[src/rtl/alucontrol_pkg.sv]
// Shared opcode/funct/ALU-op constants for the exec-stage ALU control.
// FN_DIV/ALUOP_DIV only decode when ALUCTL_DIV_EN is defined.
package alucontrol_pkg;

  localparam logic [5:0] OP_RTYPE    = 6'h00;
  localparam logic [5:0] OP_LDB      = 6'h01;
  localparam logic [5:0] OP_LDW      = 6'h02;
  localparam logic [5:0] OP_STB      = 6'h03;
  localparam logic [5:0] OP_STW      = 6'h04;
  localparam logic [5:0] OP_LI       = 6'h05;
  localparam logic [5:0] OP_ADDI     = 6'h06;
  localparam logic [5:0] OP_BEQ      = 6'h07;
  localparam logic [5:0] OP_ORI      = 6'h08;
  localparam logic [5:0] OP_LUI      = 6'h09;
  localparam logic [5:0] OP_MOV      = 6'h0A;
  localparam logic [5:0] OP_JUMP     = 6'h0B;
  localparam logic [5:0] OP_TLBWRITE = 6'h0C;
  localparam logic [5:0] OP_IRET     = 6'h0D;

  localparam logic [5:0] FN_SLL = 6'h00;
  localparam logic [5:0] FN_MUL = 6'h18;
  localparam logic [5:0] FN_DIV = 6'h1A;
  localparam logic [5:0] FN_ADD = 6'h20;
  localparam logic [5:0] FN_SUB = 6'h22;

  // Zero is reserved as the reset value of the registered op.
  localparam int ALUOP_ADD  = 1;
  localparam int ALUOP_SUB  = 2;
  localparam int ALUOP_ORI  = 3;
  localparam int ALUOP_LUI  = 4;
  localparam int ALUOP_MOV  = 5;
  localparam int ALUOP_JUMP = 6;
  localparam int ALUOP_SLL  = 7;
  localparam int ALUOP_MUL  = 8;
  localparam int ALUOP_DIV  = 9;

  localparam logic LAT_SEL_MUL = 1'b0;
  localparam logic LAT_SEL_DIV = 1'b1;

endpackage

[src/rtl/alucontrol_seq_decode.sv]
// Combinational opcode/funct decode: ALU op, multi-cycle class, latency select,
// hold (no op change) and illegal flags. DIV decode gated by ALUCTL_DIV_EN.
module alucontrol_decode
  import alucontrol_pkg::*;
#(
  parameter int ALUOP_W = 5
) (
  input  logic [5:0]         opcode,
  input  logic [5:0]         funct,
  output logic [ALUOP_W-1:0] op,
  output logic               is_multi,
  output logic               lat_sel,
  output logic               hold,
  output logic               illegal
);

  always_comb begin
    op       = '0;
    is_multi = 1'b0;
    lat_sel  = LAT_SEL_MUL;
    hold     = 1'b0;
    illegal  = 1'b0;
    case (opcode)
      OP_LDB, OP_LDW, OP_STB, OP_STW, OP_LI, OP_ADDI: op = ALUOP_W'(ALUOP_ADD);
      OP_BEQ:                 op = ALUOP_W'(ALUOP_SUB);
      OP_ORI:                 op = ALUOP_W'(ALUOP_ORI);
      OP_LUI:                 op = ALUOP_W'(ALUOP_LUI);
      OP_MOV:                 op = ALUOP_W'(ALUOP_MOV);
      OP_JUMP:                op = ALUOP_W'(ALUOP_JUMP);
      OP_TLBWRITE, OP_IRET:   hold = 1'b1;
      OP_RTYPE: begin
        case (funct)
          FN_ADD: op = ALUOP_W'(ALUOP_ADD);
          FN_SUB: op = ALUOP_W'(ALUOP_SUB);
          FN_SLL: op = ALUOP_W'(ALUOP_SLL);
          FN_MUL: begin
            op       = ALUOP_W'(ALUOP_MUL);
            is_multi = 1'b1;
          end
`ifdef ALUCTL_DIV_EN
          FN_DIV: begin
            op       = ALUOP_W'(ALUOP_DIV);
            is_multi = 1'b1;
            lat_sel  = LAT_SEL_DIV;
          end
`endif
          default: illegal = 1'b1;
        endcase
      end
      default: illegal = 1'b1;
    endcase
  end

endmodule

[src/rtl/alucontrol_seq.sv]
// Registered ALU control with valid/ready handshake and multi-cycle MUL/DIV
// scheduling. Optional DIV support: define ALUCTL_DIV_EN.
module alucontrol_seq
  import alucontrol_pkg::*;
#(
  parameter int ALUOP_W = 5,
  parameter int MUL_LAT = 3,
  parameter int DIV_LAT = 8
) (
  input  logic               clk,
  input  logic               reset,
  input  logic               in_valid,
  input  logic [5:0]         opcode,
  input  logic [5:0]         funct,
  input  logic               flush,
  input  logic               out_ready,
  output logic               in_ready,
  output logic [ALUOP_W-1:0] aluop_out,
  output logic               out_valid,
  output logic               busy,
  output logic               illegal
);

`ifdef ALUCTL_DIV_EN
  localparam int MAX_LAT = (MUL_LAT > DIV_LAT) ? MUL_LAT : DIV_LAT;
`else
  localparam int MAX_LAT = MUL_LAT;
`endif
  localparam int CNT_W = $clog2(MAX_LAT + 1);

  typedef enum logic {ST_IDLE = 1'b0, ST_MULTI = 1'b1} state_e;

  state_e             state_q, state_d;
  logic [CNT_W-1:0]   cnt_q, cnt_d;
  logic [ALUOP_W-1:0] aluop_q, aluop_d;
  logic               out_valid_q, out_valid_d;
  logic               illegal_q, illegal_d;

  logic [ALUOP_W-1:0] dec_op;
  logic               dec_multi, dec_lat_sel, dec_hold, dec_illegal;
  logic               accept, go_multi, multi_done;
  logic [CNT_W-1:0]   cnt_load;

  alucontrol_decode #(.ALUOP_W(ALUOP_W)) u_decode (
    .opcode   (opcode),
    .funct    (funct),
    .op       (dec_op),
    .is_multi (dec_multi),
    .lat_sel  (dec_lat_sel),
    .hold     (dec_hold),
    .illegal  (dec_illegal)
  );

  // A latency of 1 makes MUL/DIV behave as ordinary single-cycle ops.
  assign go_multi   = dec_multi && ((dec_lat_sel == LAT_SEL_DIV) ? (DIV_LAT > 1) : (MUL_LAT > 1));
  assign cnt_load   = (dec_lat_sel == LAT_SEL_DIV) ? CNT_W'(DIV_LAT - 1) : CNT_W'(MUL_LAT - 1);
  assign in_ready   = (state_q == ST_IDLE) && (!out_valid_q || out_ready) && !flush;
  assign accept     = in_valid && in_ready;
  assign multi_done = (state_q == ST_MULTI) && (cnt_q <= CNT_W'(1));

  always_ff @(posedge clk or posedge reset) begin
    if (reset) begin
      state_q     <= ST_IDLE;
      cnt_q       <= '0;
      aluop_q     <= '0;
      out_valid_q <= 1'b0;
      illegal_q   <= 1'b0;
    end else begin
      state_q     <= state_d;
      cnt_q       <= cnt_d;
      aluop_q     <= aluop_d;
      out_valid_q <= out_valid_d;
      illegal_q   <= illegal_d;
    end
  end

  always_comb begin
    state_d = state_q;
    cnt_d   = cnt_q;
    if (flush) begin
      state_d = ST_IDLE;
      cnt_d   = '0;
    end else begin
      case (state_q)
        ST_IDLE: begin
          if (accept && go_multi) begin
            state_d = ST_MULTI;
            cnt_d   = cnt_load;
          end
        end
        ST_MULTI: begin
          if (multi_done) begin
            state_d = ST_IDLE;
            cnt_d   = '0;
          end else begin
            cnt_d = cnt_q - CNT_W'(1);
          end
        end
        default: begin
          state_d = ST_IDLE;
          cnt_d   = '0;
        end
      endcase
    end
  end

  always_comb begin
    aluop_d     = aluop_q;
    out_valid_d = out_valid_q;
    illegal_d   = 1'b0;
    if (flush) begin
      out_valid_d = 1'b0;
    end else begin
      if (out_valid_q && out_ready) out_valid_d = 1'b0;
      if (multi_done) out_valid_d = 1'b1;
      if (accept) begin
        if (go_multi) begin
          aluop_d     = dec_op;
          out_valid_d = 1'b0;
        end else begin
          out_valid_d = 1'b1;
          illegal_d   = dec_illegal;
          if (!dec_hold && !dec_illegal) aluop_d = dec_op;
        end
      end
    end
  end

  assign aluop_out = aluop_q;
  assign out_valid = out_valid_q;
  assign busy      = (state_q == ST_MULTI);
  assign illegal   = illegal_q;

endmodule

[config.mk]
export PLATFORM = asap7
export DESIGN_NAME = alucontrol_seq
export DESIGN_NICKNAME = d
export VERILOG_FILES = /design/src/rtl/alucontrol_pkg.sv /design/src/rtl/alucontrol_seq_decode.sv /design/src/rtl/alucontrol_seq.sv
export SDC_FILE = /design/constraint.sdc
export NUM_CORES = 1
export LEC_CHECK = 0
export BUFFER_PORTS_ARGS = -buffer_cell BUFx2_ASAP7_75t_R
export CORE_MARGIN = 1.2
export CORE_UTILIZATION = 54
export CORNER = BC
export CTS_CLUSTER_SIZE = 24
export DETAILED_ROUTE_END_ITERATION = 8
export PLACE_DENSITY = 0.92
export SLEW_MARGIN = 20
export SYNTH_ARGS = -nofsm -noshare
export SYNTH_HDL_FRONTEND = slang
export SYNTH_SLANG_ARGS = --single-unit
export TNS_END_PERCENT = 30
[constraint.sdc]
# times in ps, capacitances in fF
create_clock -name clk -period 290 [get_ports clk]
set_input_delay 58 -clock clk [delete_from_list [all_inputs] [get_ports clk]]
set_output_delay 58 -clock clk [all_outputs]
set_load 0.5 [all_outputs]
# Word level (Yosys, flattened, before mapping)

Cells that the tools add are included.
W data, S select, Z words.

$add $sub $neg: 1
$mul: 0
Div/mod/pow operators: 0
$lt $le $gt $ge: 1
Equal/unequal tests: 17
Shift-type cells: 0
Muxes and demuxes: 25
Bitwise gates (word level): 2
Reduce and logical (&&, ||, !) cells: 21

Operators by type and width:

| kind                 | number |
|---|---|
| $eq A6 B4 Y1 const B | 6 |
| $pmux W5 S7          | 1 |
| $eq A6 B3 Y1 const B | 4 |
| $pmux W4 S4          | 1 |
| $mux W1              | 15 |
| $reduce_or A13 Y1    | 1 |
| $eq A6 B2 Y1 const B | 2 |
| $eq A6 B6 Y1 const B | 2 |
| $logic_not A6 Y1     | 2 |
| $mux W5              | 2 |
| $logic_and A1 B1 Y1  | 7 |
| $eq A6 B1 Y1 const B | 1 |
| $eq A6 B5 Y1 const B | 1 |
| $mux W2              | 3 |
| $reduce_or A6 Y1     | 1 |
| $logic_not A1 Y1     | 4 |
| $pmux W1 S2          | 2 |
| $pmux W2 S2          | 1 |
| $reduce_bool A4 Y1   | 1 |
| $reduce_or A4 Y1     | 1 |
| $ne A3 B2 Y1 const B | 1 |
| $reduce_and A3 Y1    | 1 |
| $le A2 B1 Y1 const B | 1 |
| $not A1 Y1           | 2 |
| other kinds (4)      | 4 |

Flip-flop bits (word level): 10
Latch bits: 0
Memory bits (writable): 0
ROM bits: 0
Input port bits: 17
Output and inout port bits: 9
Word-level logic and storage cells: 72
Memories: 0

# Depth between registers and ports, before layout

Gate-level depths: netlist of run 1.

Word-level depth: 9
Mapped depth: 7
Depth with buffers taken out: 6

# Hierarchy

From an unflattened synthesis of run 1, not the netlist that was laid out.

Cells, all modules: 91
Area, all modules: 11.066 um^2

By module, submodules not included:

| module            | times used | cells an instance | area an instance (um^2) | sequential area each (um^2) |
|---|---|---|---|---|
| alucontrol_seq    | 1          | 55                | 7.742                   | 3.791 |
| alucontrol_decode | 1          | 36                | 3.324                   | 0.000 |

# Worst setup path before layout of run 1

Ideal clock, no wire load.

Kind: in2reg
Start point: input port opcode[1]
End point: register cnt_q[1]
Library setup time: 14.8 ps
Arrival: 205.9 ps
Required time: 275.2 ps
Slack: 69.3 ps
Stages: 6
Path buffers: 0
Cells stage by stage: OR4x2 > OR5x1 > OR5x1 > AO21x1 > OA21x2 > NOR2x1

Word-level cells in the longest chain between the ends: 4

Ends and longest elaborated chain:

| item                   | RTL line                    | RTL |
|---|---|---|
| from (decl)            | alucontrol_seq.sv:13        | `input logic [5:0] opcode,` |
| $logic_not A6 Y1       | alucontrol_seq_decode.sv:23 | `case (opcode)` |
| $mux W1                | alucontrol_seq_decode.sv:23 |  |
| $logic_and A1 B1 Y1    | alucontrol_seq.sv:86        | `if (accept && go_multi) begin` |
| $ne A3 B2 Y1 (no line) | n/a                         |  |
| to (signal assigned)   | alucontrol_seq.sv:70        | `cnt_q <= cnt_d;` |
| to (decl)              | alucontrol_seq.sv:34        | `logic [CNT_W-1:0] cnt_q, cnt_d;` |

Every way passes these cells.
A chain may end at the register's enable or synchronous reset.

# Worst setup path in the final report of run 1

Ends and elaborated chain as after synthesis.

==> flow_summary_export.csv, run 1 <==
group,metric,value,unit
floorplanning,die_w,6.65,um
synthesis,synthTopCellsByCount,"INVx1, OA21x2, DFFASRHQNx1, NOR2x1, NAND2x1",
floorplanning,ios,26,
outcome,status,"finished, final reports clean",
routing,first_iter_violations,12,
clock_tree,cts_made_buffers,3,
synthesis,yosysWarnings,1,
placed_design,placed_area,12.6,sq um
synthesis,ys_types,24,
sta,hold_viol_final,0,
global_routing,grt_pass1_vias,800,
global_routing,grt_pass1_wl,311,um
routing,routedWlPerCell,1.23,um
sta,worst_slew_pin_slew,54.8,ps
finish,syn_to_final_growth,32.0,%
floorplanning,core_area,16.8,sq um
synthesis,synth_fa_ha_area_share,0,%
clock_tree,clock_latency,28,ps
routing,wl,182,um
clock_tree,cts-hold-fix-buffers,0,
power,powerDensity,9520,nW/um^2
synthesis,synth.most_common_cell,"INVx1",
clock_tree,clock_path_buffers,2,
sta,setup_ws,74.4,ps
global_routing,grt_max_degree,10,
finish,nets,136,
synthesis,async_reset_ff_share,100,%
global_routing,grt-ovfl-total,0,
clock_tree,post-cts-setup-buffer-count,0,
placed_design,finalWeightedCongestion,0.511,
setup_path,start_kind,"primary input",
synthesis,synth_top_cell_area_share,35.0,%
routing,dr.pass1.iters,2,
synthesis,synth-compound-area-share,22.1,%
sta,slew_headroom,82.9,%
floorplanning,dieArea,44.2,sq um
power,p_total,0.000123,W
synthesis,synth_comb_area_leader,"simple AND/OR/NAND/NOR gates",
setup_path,worstPathRequired,304,ps
floorplanning,floorplan.initialDensity,57.9,%
synthesis,syn_inst,84,
setup_path,path_class,"primary input to register",
clock_tree,htreeDepth,1,
finish,antenna_cells,0,
synthesis,seq_area_frac_synth,35.0,%
power,leakage,6.51,nW
finish,utilization,76.5,%
power,peakVddDrop,3.05,mV
clock_tree,tritoncts,"done",
finish,design_area,12.9,sq um
finish,fillerInstances,102,
run,max-cap-violations,0,
finish,drive_gt1_share,40.7,%
synthesis,yosys.area_share.xor_xnor,3.29,%
placed_design,post-place-ws,46.4,ps
synthesis,ys_ff_latch,9,
finish,register_area,3.41,sq um
sta,final.min_clock_period,216,ps
synthesis,synth_top_area_cell,"DFFASRHQNx1",
sta,post-route-period-util,74.3,%
synthesis,synth_simple_gate_area_share,29.1,%
routing,vias_per_cell,5.59,
sta,setup_viol,0,
setup_path,r2r_setup_slack,95,ps
sta,fin_skew,1.12,ps
placed_design,dp_hpwl,165,um
synthesis,syn_avg_cell_area,0.116,sq um
routing,vias,828,
clock_tree,cts-resized-gates,0,
placed_design,io_buffers,24,
sta,max_freq,4640,MHz
clock_tree,clkTransAtPathRegs,12,ps
setup_path,endpoint_kind,"register",
sta,report.final.slew_viol_count,0,
global_routing,grt_usage,5.58,%
sta,rsz0062_at_grt,"false",
synthesis,synth_area_leaders,"DFFASRHQNx1, OA21x2, INVx1",
synthesis,synth_area,9.75,sq um
floorplanning,rows,15,
sta,fin_setup_tns,0,ps
clock_tree,cts_sinks,9,
floorplanning,die_h,6.65,um
finish,multi_input_comb_area,5.32,sq um
min_path,hold_class,"primary input to async pin",
routing,drc,0,
setup_path,crit_arrival,229,ps
synthesis,synthFlopType,"DFFASRHQNx1",
clock_tree,cts-root-buf,"BUFx2",
routing,drtAntennaViolNets,0,
setup_path,path_max_fanout,6,
-- sequential cells by signal, summed over array words and instances, names as in the netlist --
signal	flops
busy	1
out_valid	1
illegal	1
cnt_q	2
aluop_out	4
-- cell families after synthesis --
| family | Yosys count |
|---|---|
| simple gates | 30 |
| compound gates | 21 |
| xor+xnor | 2 |
| flops | 9 |
| buf+inv | 20 |
| other cells | 2 |
-- final cells by class --
class | instances | area share [%]
Tie cell | 10 | 3.40
Timing Repair Buffer | 24 | 13.6
Clock buffer | 4 | 2.27
Tap cell | 30 | 6.80
Multi-Input combinational cell | 53 | 41.3
Sequential cell | 9 | 26.5
Inverter | 18 | 6.12
-- worst paths after layout --
check / start / endpoint / cells past startpoint
max reg2reg: busy / cnt_q[1] / 6
min reg2reg: aluop_out[3] / aluop_out[3] / 1
max: opcode[1] / cnt_q[1] / 7
max in group asynchronous: reset / cnt_q[1] / 2
min in group clk: flush / cnt_q[1] / 2
min: reset / aluop_out[2] / 2
-- per-layer routing --
metal / GRT usage (%) / wire length (um)
M7: 0 / 0
M2: 11.3 / 66
M3: 10.7 / 84
M6: 0 / 0
M4: 1.36 / 13
M5: 4.09 / 17
-- where the power goes --
group          switching [W]  internal [W]  leakage [nW]  total [W]
sequential        0.00000498     0.0000434          1.00  0.0000484
combinational      0.0000176     0.0000235          5.33  0.0000410
clock              0.0000149     0.0000182         0.174  0.0000331
total              0.0000375     0.0000850          6.51   0.000123
-- placed cells by master (no fill, tap or decap) --
master,netlist,routed
AND2x2,3,3
NOR2x1,9,9
OR4x1,1,1
AND3x1,2,2
INVx1,18,18
TIELOx1,1,1
OA21x2,10,10
AOI21x1,2,2
OR3x1,1,1
OR5x1,2,2
OR4x2,2,2
AND4x2,1,1
XOR2x2,1,1
BUFx2,2,28
AO21x1,5,5
AO32x1,2,2
OA211x2,1,1
OAI21x1,1,1
DFFASRHQNx1,9,9
OR2x4,1,1
XNOR2x2,1,1
AND4x1,2,2
TIEHIx1,1,9
NAND2x1,6,6
-- stage by stage --
stage                     std cells  hold slack, ps
after floorplan                  92            38.1
after global placement          144            39.3
after detailed placement        144            41.2
after CTS                       148            39.9
after global routing            148            40.0
final                           148            39.5
-- worst max-delay path, cell delays in order --
cell,delay (ps)
BUFx2,16
OR4x2,37
OR5x1,39
OR5x1,40
AO21x1,18
OA21x2,13
NOR2x1,7
Note: power is estimated with default switching activity, not from simulation.
==> run 2: changes to the inputs <==
--- a/config.mk
+++ b/config.mk
@@ -5,13 +5,14 @@
 export SDC_FILE = /design/constraint.sdc
 export NUM_CORES = 1
 export LEC_CHECK = 0
+export ABC_AREA = 1
 export BUFFER_PORTS_ARGS = -buffer_cell BUFx2_ASAP7_75t_R
 export CORE_MARGIN = 1.2
-export CORE_UTILIZATION = 54
+export CORE_UTILIZATION = 48
 export CORNER = BC
 export CTS_CLUSTER_SIZE = 24
 export DETAILED_ROUTE_END_ITERATION = 8
-export PLACE_DENSITY = 0.92
+export PLACE_DENSITY = 0.84
 export SLEW_MARGIN = 20
 export SYNTH_ARGS = -nofsm -noshare
 export SYNTH_HDL_FRONTEND = slang
==> constraint.sdc (replaced) <==
# times in ps, capacitances in fF
create_clock -name clk -period 175 [get_ports clk]
set_input_delay 35 -clock clk [delete_from_list [all_inputs] [get_ports clk]]
set_output_delay 35 -clock clk [all_outputs]
set_load 0.5 [all_outputs]
==> run 2 against run 1 <==
Net effect: combinational power up 65%; synthesized cell count is 38% higher; critical path depth is 3 lower; cell count rose by 33%; die area grew 34%; global-route usage shrank 0.25 points; sequential share of layout area decreased by 7.1 points; critical endpoint is now in_ready.
==> flow_summary_export.csv, run 2 <==
group,metric,value,unit
outcome,status,"finished, final reports clean",
placed_design,placed_area,17.2,sq um
sta,fin_setup_tns,0,ps
setup_path,start_kind,"register",
global_routing,grt_max_degree,10,
synthesis,yosysWarnings,1,
synthesis,synth_top_cell_area_share,25.4,%
floorplanning,die_h,7.69,um
sta,report.final.slew_viol_count,0,
routing,m3_wirelength,120,um
sta,worst_slew_pin_slew,51.1,ps
finish,layout_commonest_cell,"BUFx2",
sta,setup_viol,0,
global_routing,grt_usage,5.32,%
synthesis,seq_area_frac_synth,25.4,%
floorplanning,dieArea,59.1,sq um
min_path,hold_class,"primary input to async pin",
clock_tree,cts_sinks,9,
clock_tree,cts-root-buf,"BUFx2",
floorplanning,core_area,26.9,sq um
routing,wl,227,um
finish,multi_input_comb_area,8.75,sq um
finish,utilization,65.4,%
synthesis,async_reset_ff_share,100,%
routing,routedWlPerCell,1.15,um
routing,drc,0,
setup_path,endpoint_kind,"output port",
clock_tree,clock_path_buffers,2,
floorplanning,floorplan.initialDensity,50.0,%
finish,fillerInstances,159,
setup_path,path_max_fanout,3,
routing,vias,967,
sta,fin_skew,1.19,ps
clock_tree,clkTransAtPathRegs,12,ps
setup_path,path_class,"register to output port",
power,peakVddDrop,5.21,mV
finish,design_area,17.6,sq um
setup_path,crit_arrival,127,ps
sta,rsz0062_at_grt,"false",
routing,route.m4.wl,17,um
routing,drtAntennaViolNets,0,
sta,final.min_clock_period,162,ps
finish,register_area,3.41,sq um
routing,vias_per_cell,4.91,
synthesis,synth_top_area_cell,"DFFASRHQNx1",
routing,first_iter_violations,10,
sta,max_freq,6170,MHz
floorplanning,ios,26,
finish,syn_to_final_growth,30.8,%
routing,dr.pass1.iters,2,
finish,antenna_cells,0,
finish,nets,177,
clock_tree,tritoncts,"done",
floorplanning,die_w,7.69,um
global_routing,grt_pass1_vias,1036,
routing,drt-m2-wl,72,um
synthesis,synthFlopType,"DFFASRHQNx1",
synthesis,ys_types,22,
setup_path,worstPathRequired,140,ps
finish,drive_gt1_share,33.3,%
global_routing,grt_pass1_wl,407,um
finish,largest_register_ffs,4,
floorplanning,rows,19,
finish,final_cell_mix,"BUFx2, NAND2x1, INVx1",
sta,slew_headroom,84.0,%
placed_design,finalWeightedCongestion,0.454,
clock_tree,htreeDepth,1,
synthesis,synth_area_leaders,"DFFASRHQNx1, NAND3x1, NAND2x1",
synthesis,syn_inst,116,
global_routing,grt-ovfl-total,0,
sta,post-route-period-util,92.6,%
placed_design,io_buffers,24,
synthesis,syn_avg_cell_area,0.116,sq um
power,leakage,9.60,nW
clock_tree,clock_latency,28,ps
sta,hold_viol_final,0,
clock_tree,cts_made_buffers,3,
placed_design,dp_hpwl,215,um
run,max-cap-violations,0,
power,powerDensity,9970,nW/um^2
synthesis,synthTopCellsByCount,"INVx1, NAND2x1, NOR2x1",
synthesis,synth_area,13.4,sq um
clock_tree,cts-hold-fix-buffers,0,
synthesis,ys_ff_latch,9,
-- run 2: changes by cell type after synthesis, sizes merged, moves of 4 or more --
cell	delta
NOR2	+13
NAND3	+13
INV	+6
AND2	+4
OA21	-10
OAI21	+6
NAND2	+16
AO21	-4
-- run 2: final timing paths --
check / from / endpoint / slack, ps / depth (start not counted)
worst max-delay path: busy / in_ready / 13 / 4
worst min-delay path: reset / aluop_out[0] / 16 / 2
worst max register to register: busy / aluop_out[2] / 13 / 7
worst min register to register: cnt_q[0] / cnt_q[0] / 41 / 1
max in group asynchronous: reset / cnt_q[1] / 149 / 2
min in group clk: out_ready / out_valid / 27 / 3
-- run 2: layout make-up --
class	instances	area share (%)
multi-input cells	80	49.8
well taps	38	6.31
inverters	24	6.39
flip-flops and latches	9	19.4
clock buffers	4	1.66
tie cells	10	2.49
repair buffers	32	13.9
-- run 2: worst max-delay path, stage by stage (launching register included) --
cell and delay (ps):
DFFASRHQNx1 47, INVx2 10, NOR2x1 12, AND2x2 16, BUFx2 12
-- run 2: stage by stage --
| stage | setup WS [ps] | power [W] | instances | hold slack (ps) |
|---|---|---|---|---|
| 3_3_place_gp | -1.92 | 0.000120 | 192 | 39.3 |
| 2_1_floorplan | 11.3 | 0.0000968 | 124 | 32.1 |
| 5_1_grt | 4.40 | 0.000184 | 197 | 16.5 |
| 4_1_cts | 2.61 | 0.000176 | 196 | 16.5 |
| 6_report | 13.0 | 0.000175 | 197 | 16.4 |
| 3_5_place_dp | -4.77 | 0.000121 | 192 | 40.3 |
-- run 2: routing by layer --
metal | up-vias | track usage (%) | share of wire, %
M1 | 427 | - | -
M2 | 490 | 9.50 | 32
M3 | 35 | 12.0 | 53
M4 | 15 | 1.20 | 7.5
M5 | 0 | 3.04 | 7.0
M6 | 0 | 0 | 0
M7 | - | 0 | 0
-- run 2: report_power, final --
group	leakage, nW	internal (W)	switching, W	total (W)
Sequential	0.916	0.0000509	0.00000123	0.0000521
Combinational	8.51	0.0000265	0.0000412	0.0000677
Clock	0.174	0.0000302	0.0000253	0.0000554
Total	9.60	0.000108	0.0000677	0.000175
-- run 2: timing repair --
action | CTS | global route
resized for setup | 0 | 1
setup buffers | 0 | 1
endpoints found under the setup margin | 0 | 4
-- run 2: logic make-up (layout without fill, tap and decap cells) --
kind of cell           after synthesis  count (layout)  synth area share, %
buffers and inverters               25              60                 8.79
DFF                                  9               9                 25.4
other                                2              10                0.651
and+or+nand+nor                     67              67                 53.9
AOI/OAI and AO/OA                   13              13                 11.3
==> run 3: changes to the inputs <==
--- a/config.mk
+++ b/config.mk
@@ -7,12 +7,14 @@
 export LEC_CHECK = 0
 export ABC_AREA = 1
 export BUFFER_PORTS_ARGS = -buffer_cell BUFx2_ASAP7_75t_R
+export CELL_PAD_IN_SITES_DETAIL_PLACEMENT = 0
+export CELL_PAD_IN_SITES_GLOBAL_PLACEMENT = 1
 export CORE_MARGIN = 1.2
-export CORE_UTILIZATION = 48
+export CORE_UTILIZATION = 37
 export CORNER = BC
 export CTS_CLUSTER_SIZE = 24
 export DETAILED_ROUTE_END_ITERATION = 8
-export PLACE_DENSITY = 0.84
+export PLACE_DENSITY = 0.85
 export SLEW_MARGIN = 20
 export SYNTH_ARGS = -nofsm -noshare
 export SYNTH_HDL_FRONTEND = slang
==> run 3 against run 2 <==
Net effect: wire length decreased by 4.0%; first-iteration DRC count decreased by 50%; critical endpoint unchanged; die area increased by 20%; clock-buffer cell count unchanged; sequential power about the same; sequential cell count unchanged; utilization decreased by 12 points; largest cell class unchanged; fmax decreased by 1.7%.
==> flow_summary_export.csv, run 3 (synthesis gave the netlist of run 2 again) <==
group,metric,value,unit
power,power_frac_comb,39.2,%
sta,report.final.slew_viol_count,0,
routing,routedWlPerCell,1.07,um
routing,drc,0,
global_routing,grt_max_degree,10,
sta,hold_ws,16.7,ps
power,netSwitchingPower,0.0000678,W
power,swShare,38.3,%
setup_path,crit_arrival,130,ps
placed_design,io_buffers,24,
clock_tree,clkTransAtPathRegs,12,ps
setup_path,critical_path_depth,4,
routing,wl,218,um
global_routing,grt-ovfl-total,0,
setup_path,cp_top_family,"flip-flops",
finish,nets,179,
outcome,status,"finished, final reports clean",
setup_path,path_class,"register to output port",
sta,fin_skew,1.42,ps
setup_path,cp_slowest_cell,"DFFASRHQNx1",
finish,drive_gt1_share,34.2,%
clock_tree,clock_latency,28,ps
sta,setup_ws,10.1,ps
placed_design,dp_hpwl,211,um
routing,drtAntennaViolNets,0,
floorplanning,ios,26,
routing,first_iter_violations,5,
run,max-cap-violations,0,
finish,final_cell_mix,"BUFx2, NAND2x1, INVx1",
setup_path,endpoint_kind,"output port",
finish,syn_to_final_growth,33.4,%
setup_path,crit_buf_inv,2,
finish,fillerInstances,206,
finish,utilization,53.2,%
power,p_int,0.000109,W
power,p_clk_share,31.4,%
clock_tree,post-cts-setup-buffer-count,0,
sta,final.min_clock_period,165,ps
sta,worst_slew_pin_slew,52.5,ps
sta,slew_headroom,83.6,%
clock_tree,clock_path_buffers,2,
floorplanning,dieArea,71.0,sq um
floorplanning,die_w,8.42,um
setup_path,slowest_delay,49,ps
floorplanning,die_h,8.42,um
global_routing,grt_pass1_wl,385,um
min_path,hold_class,"primary input to async pin",
routing,vias,964,
setup_path,reg2regPathDepth,7,
sta,rsz0062_at_grt,"false",
global_routing,grt_pass1_vias,1023,
clock_tree,htreeDepth,1,
sta,max_freq,6070,MHz
sta,post-route-period-util,94.2,%
placed_design,finalWeightedCongestion,0.491,
routing,vias_per_cell,4.75,
setup_path,crit_chain,"INVx2, NOR2x1, AND2x2, BUFx2",
sta,fin_setup_tns,0,ps
finish,antenna_cells,0,
setup_path,worstPathRequired,140,ps
power,leakage,9.79,nW
finish,largest_register_ffs,4,
global_routing,grt_usage,4.17,%
setup_path,start_kind,"register",
setup_path,path_max_fanout,3,
sta,setup_viol,0,
power,powerDensity,9880,nW/um^2
finish,layout_commonest_cell,"BUFx2",
power,power_frac_seq,29.4,%
clock_tree,cts_made_buffers,3,
placed_design,post-place-ws,-6.10,ps
sta,hold_viol_final,0,
power,peakVddDrop,2.22,mV
floorplanning,rows,21,
floorplanning,floorplan.initialDensity,39.9,%
routing,dr.pass1.iters,2,
clock_tree,cts-root-buf,"BUFx2",
placed_design,dp_cells,199,
floorplanning,core_area,33.7,sq um
clock_tree,tritoncts,"done",
finish,fin_cells,203,
clock_tree,cts_sinks,9,
## run 3: power by group through the flow
stage                clock, W  sequential (W)  combinational (W)
detailed placement          0       0.0000532          0.0000701
floorplan                   0       0.0000531          0.0000438
global placement            0       0.0000531          0.0000690
global route        0.0000590       0.0000521          0.0000736
CTS                 0.0000567       0.0000521          0.0000702
finish              0.0000555       0.0000520          0.0000694
## run 3: final timing paths
| check | startpoint | endpoint | slack [ps] |
|---|---|---|---|
| min reg2reg | cnt_q[0] | cnt_q[0] | 40 |
| min in group clk | out_ready | out_valid | 27 |
| max in group asynchronous | reset | cnt_q[0] | 148 |
| max reg2reg | busy | aluop_out[1] | 12 |
| min | reset | illegal | 17 |
| max | busy | in_ready | 10 |
## run 3: per-stage QoR
stage | total power (W) | instance area [sq um]
2_1_floorplan | 0.0000968 | 13.8
6_report | 0.000177 | 17.9
3_5_place_dp | 0.000123 | 17.6
5_1_grt | 0.000185 | 17.9
4_1_cts | 0.000179 | 17.9
3_3_place_gp | 0.000122 | 17.6
## run 3: metal layers
metal  wire length, um  GRT usage [%]  vias to the layer above
M1                   -              -                      431
M2                  80           7.85                      485
M3                 105           8.81                       31
M4                  18           1.73                       17
M5                  14           2.05                        0
M6                   0              0                        0
M7                   0              0                        -
## run 3: cell type report
type | instances | area [sq um] | share of cell area (%)
multi-input cells | 80 | 8.75 | 48.8
flip-flops and latches | 9 | 3.41 | 19.0
repair buffers | 34 | 2.68 | 15.0
well taps | 42 | 1.22 | 6.83
inverters | 24 | 1.12 | 6.27
tie cells | 10 | 0.437 | 2.44
clock buffers | 4 | 0.292 | 1.63
## run 3: what timing repair did
| item | CTS | global route |
|---|---|---|
| endpoints found under the hold margin | 0 | 0 |
| setup endpoints to repair | 0 | 4 |
| hold buffers | 0 | 0 |
| resized for setup | 0 | 1 |
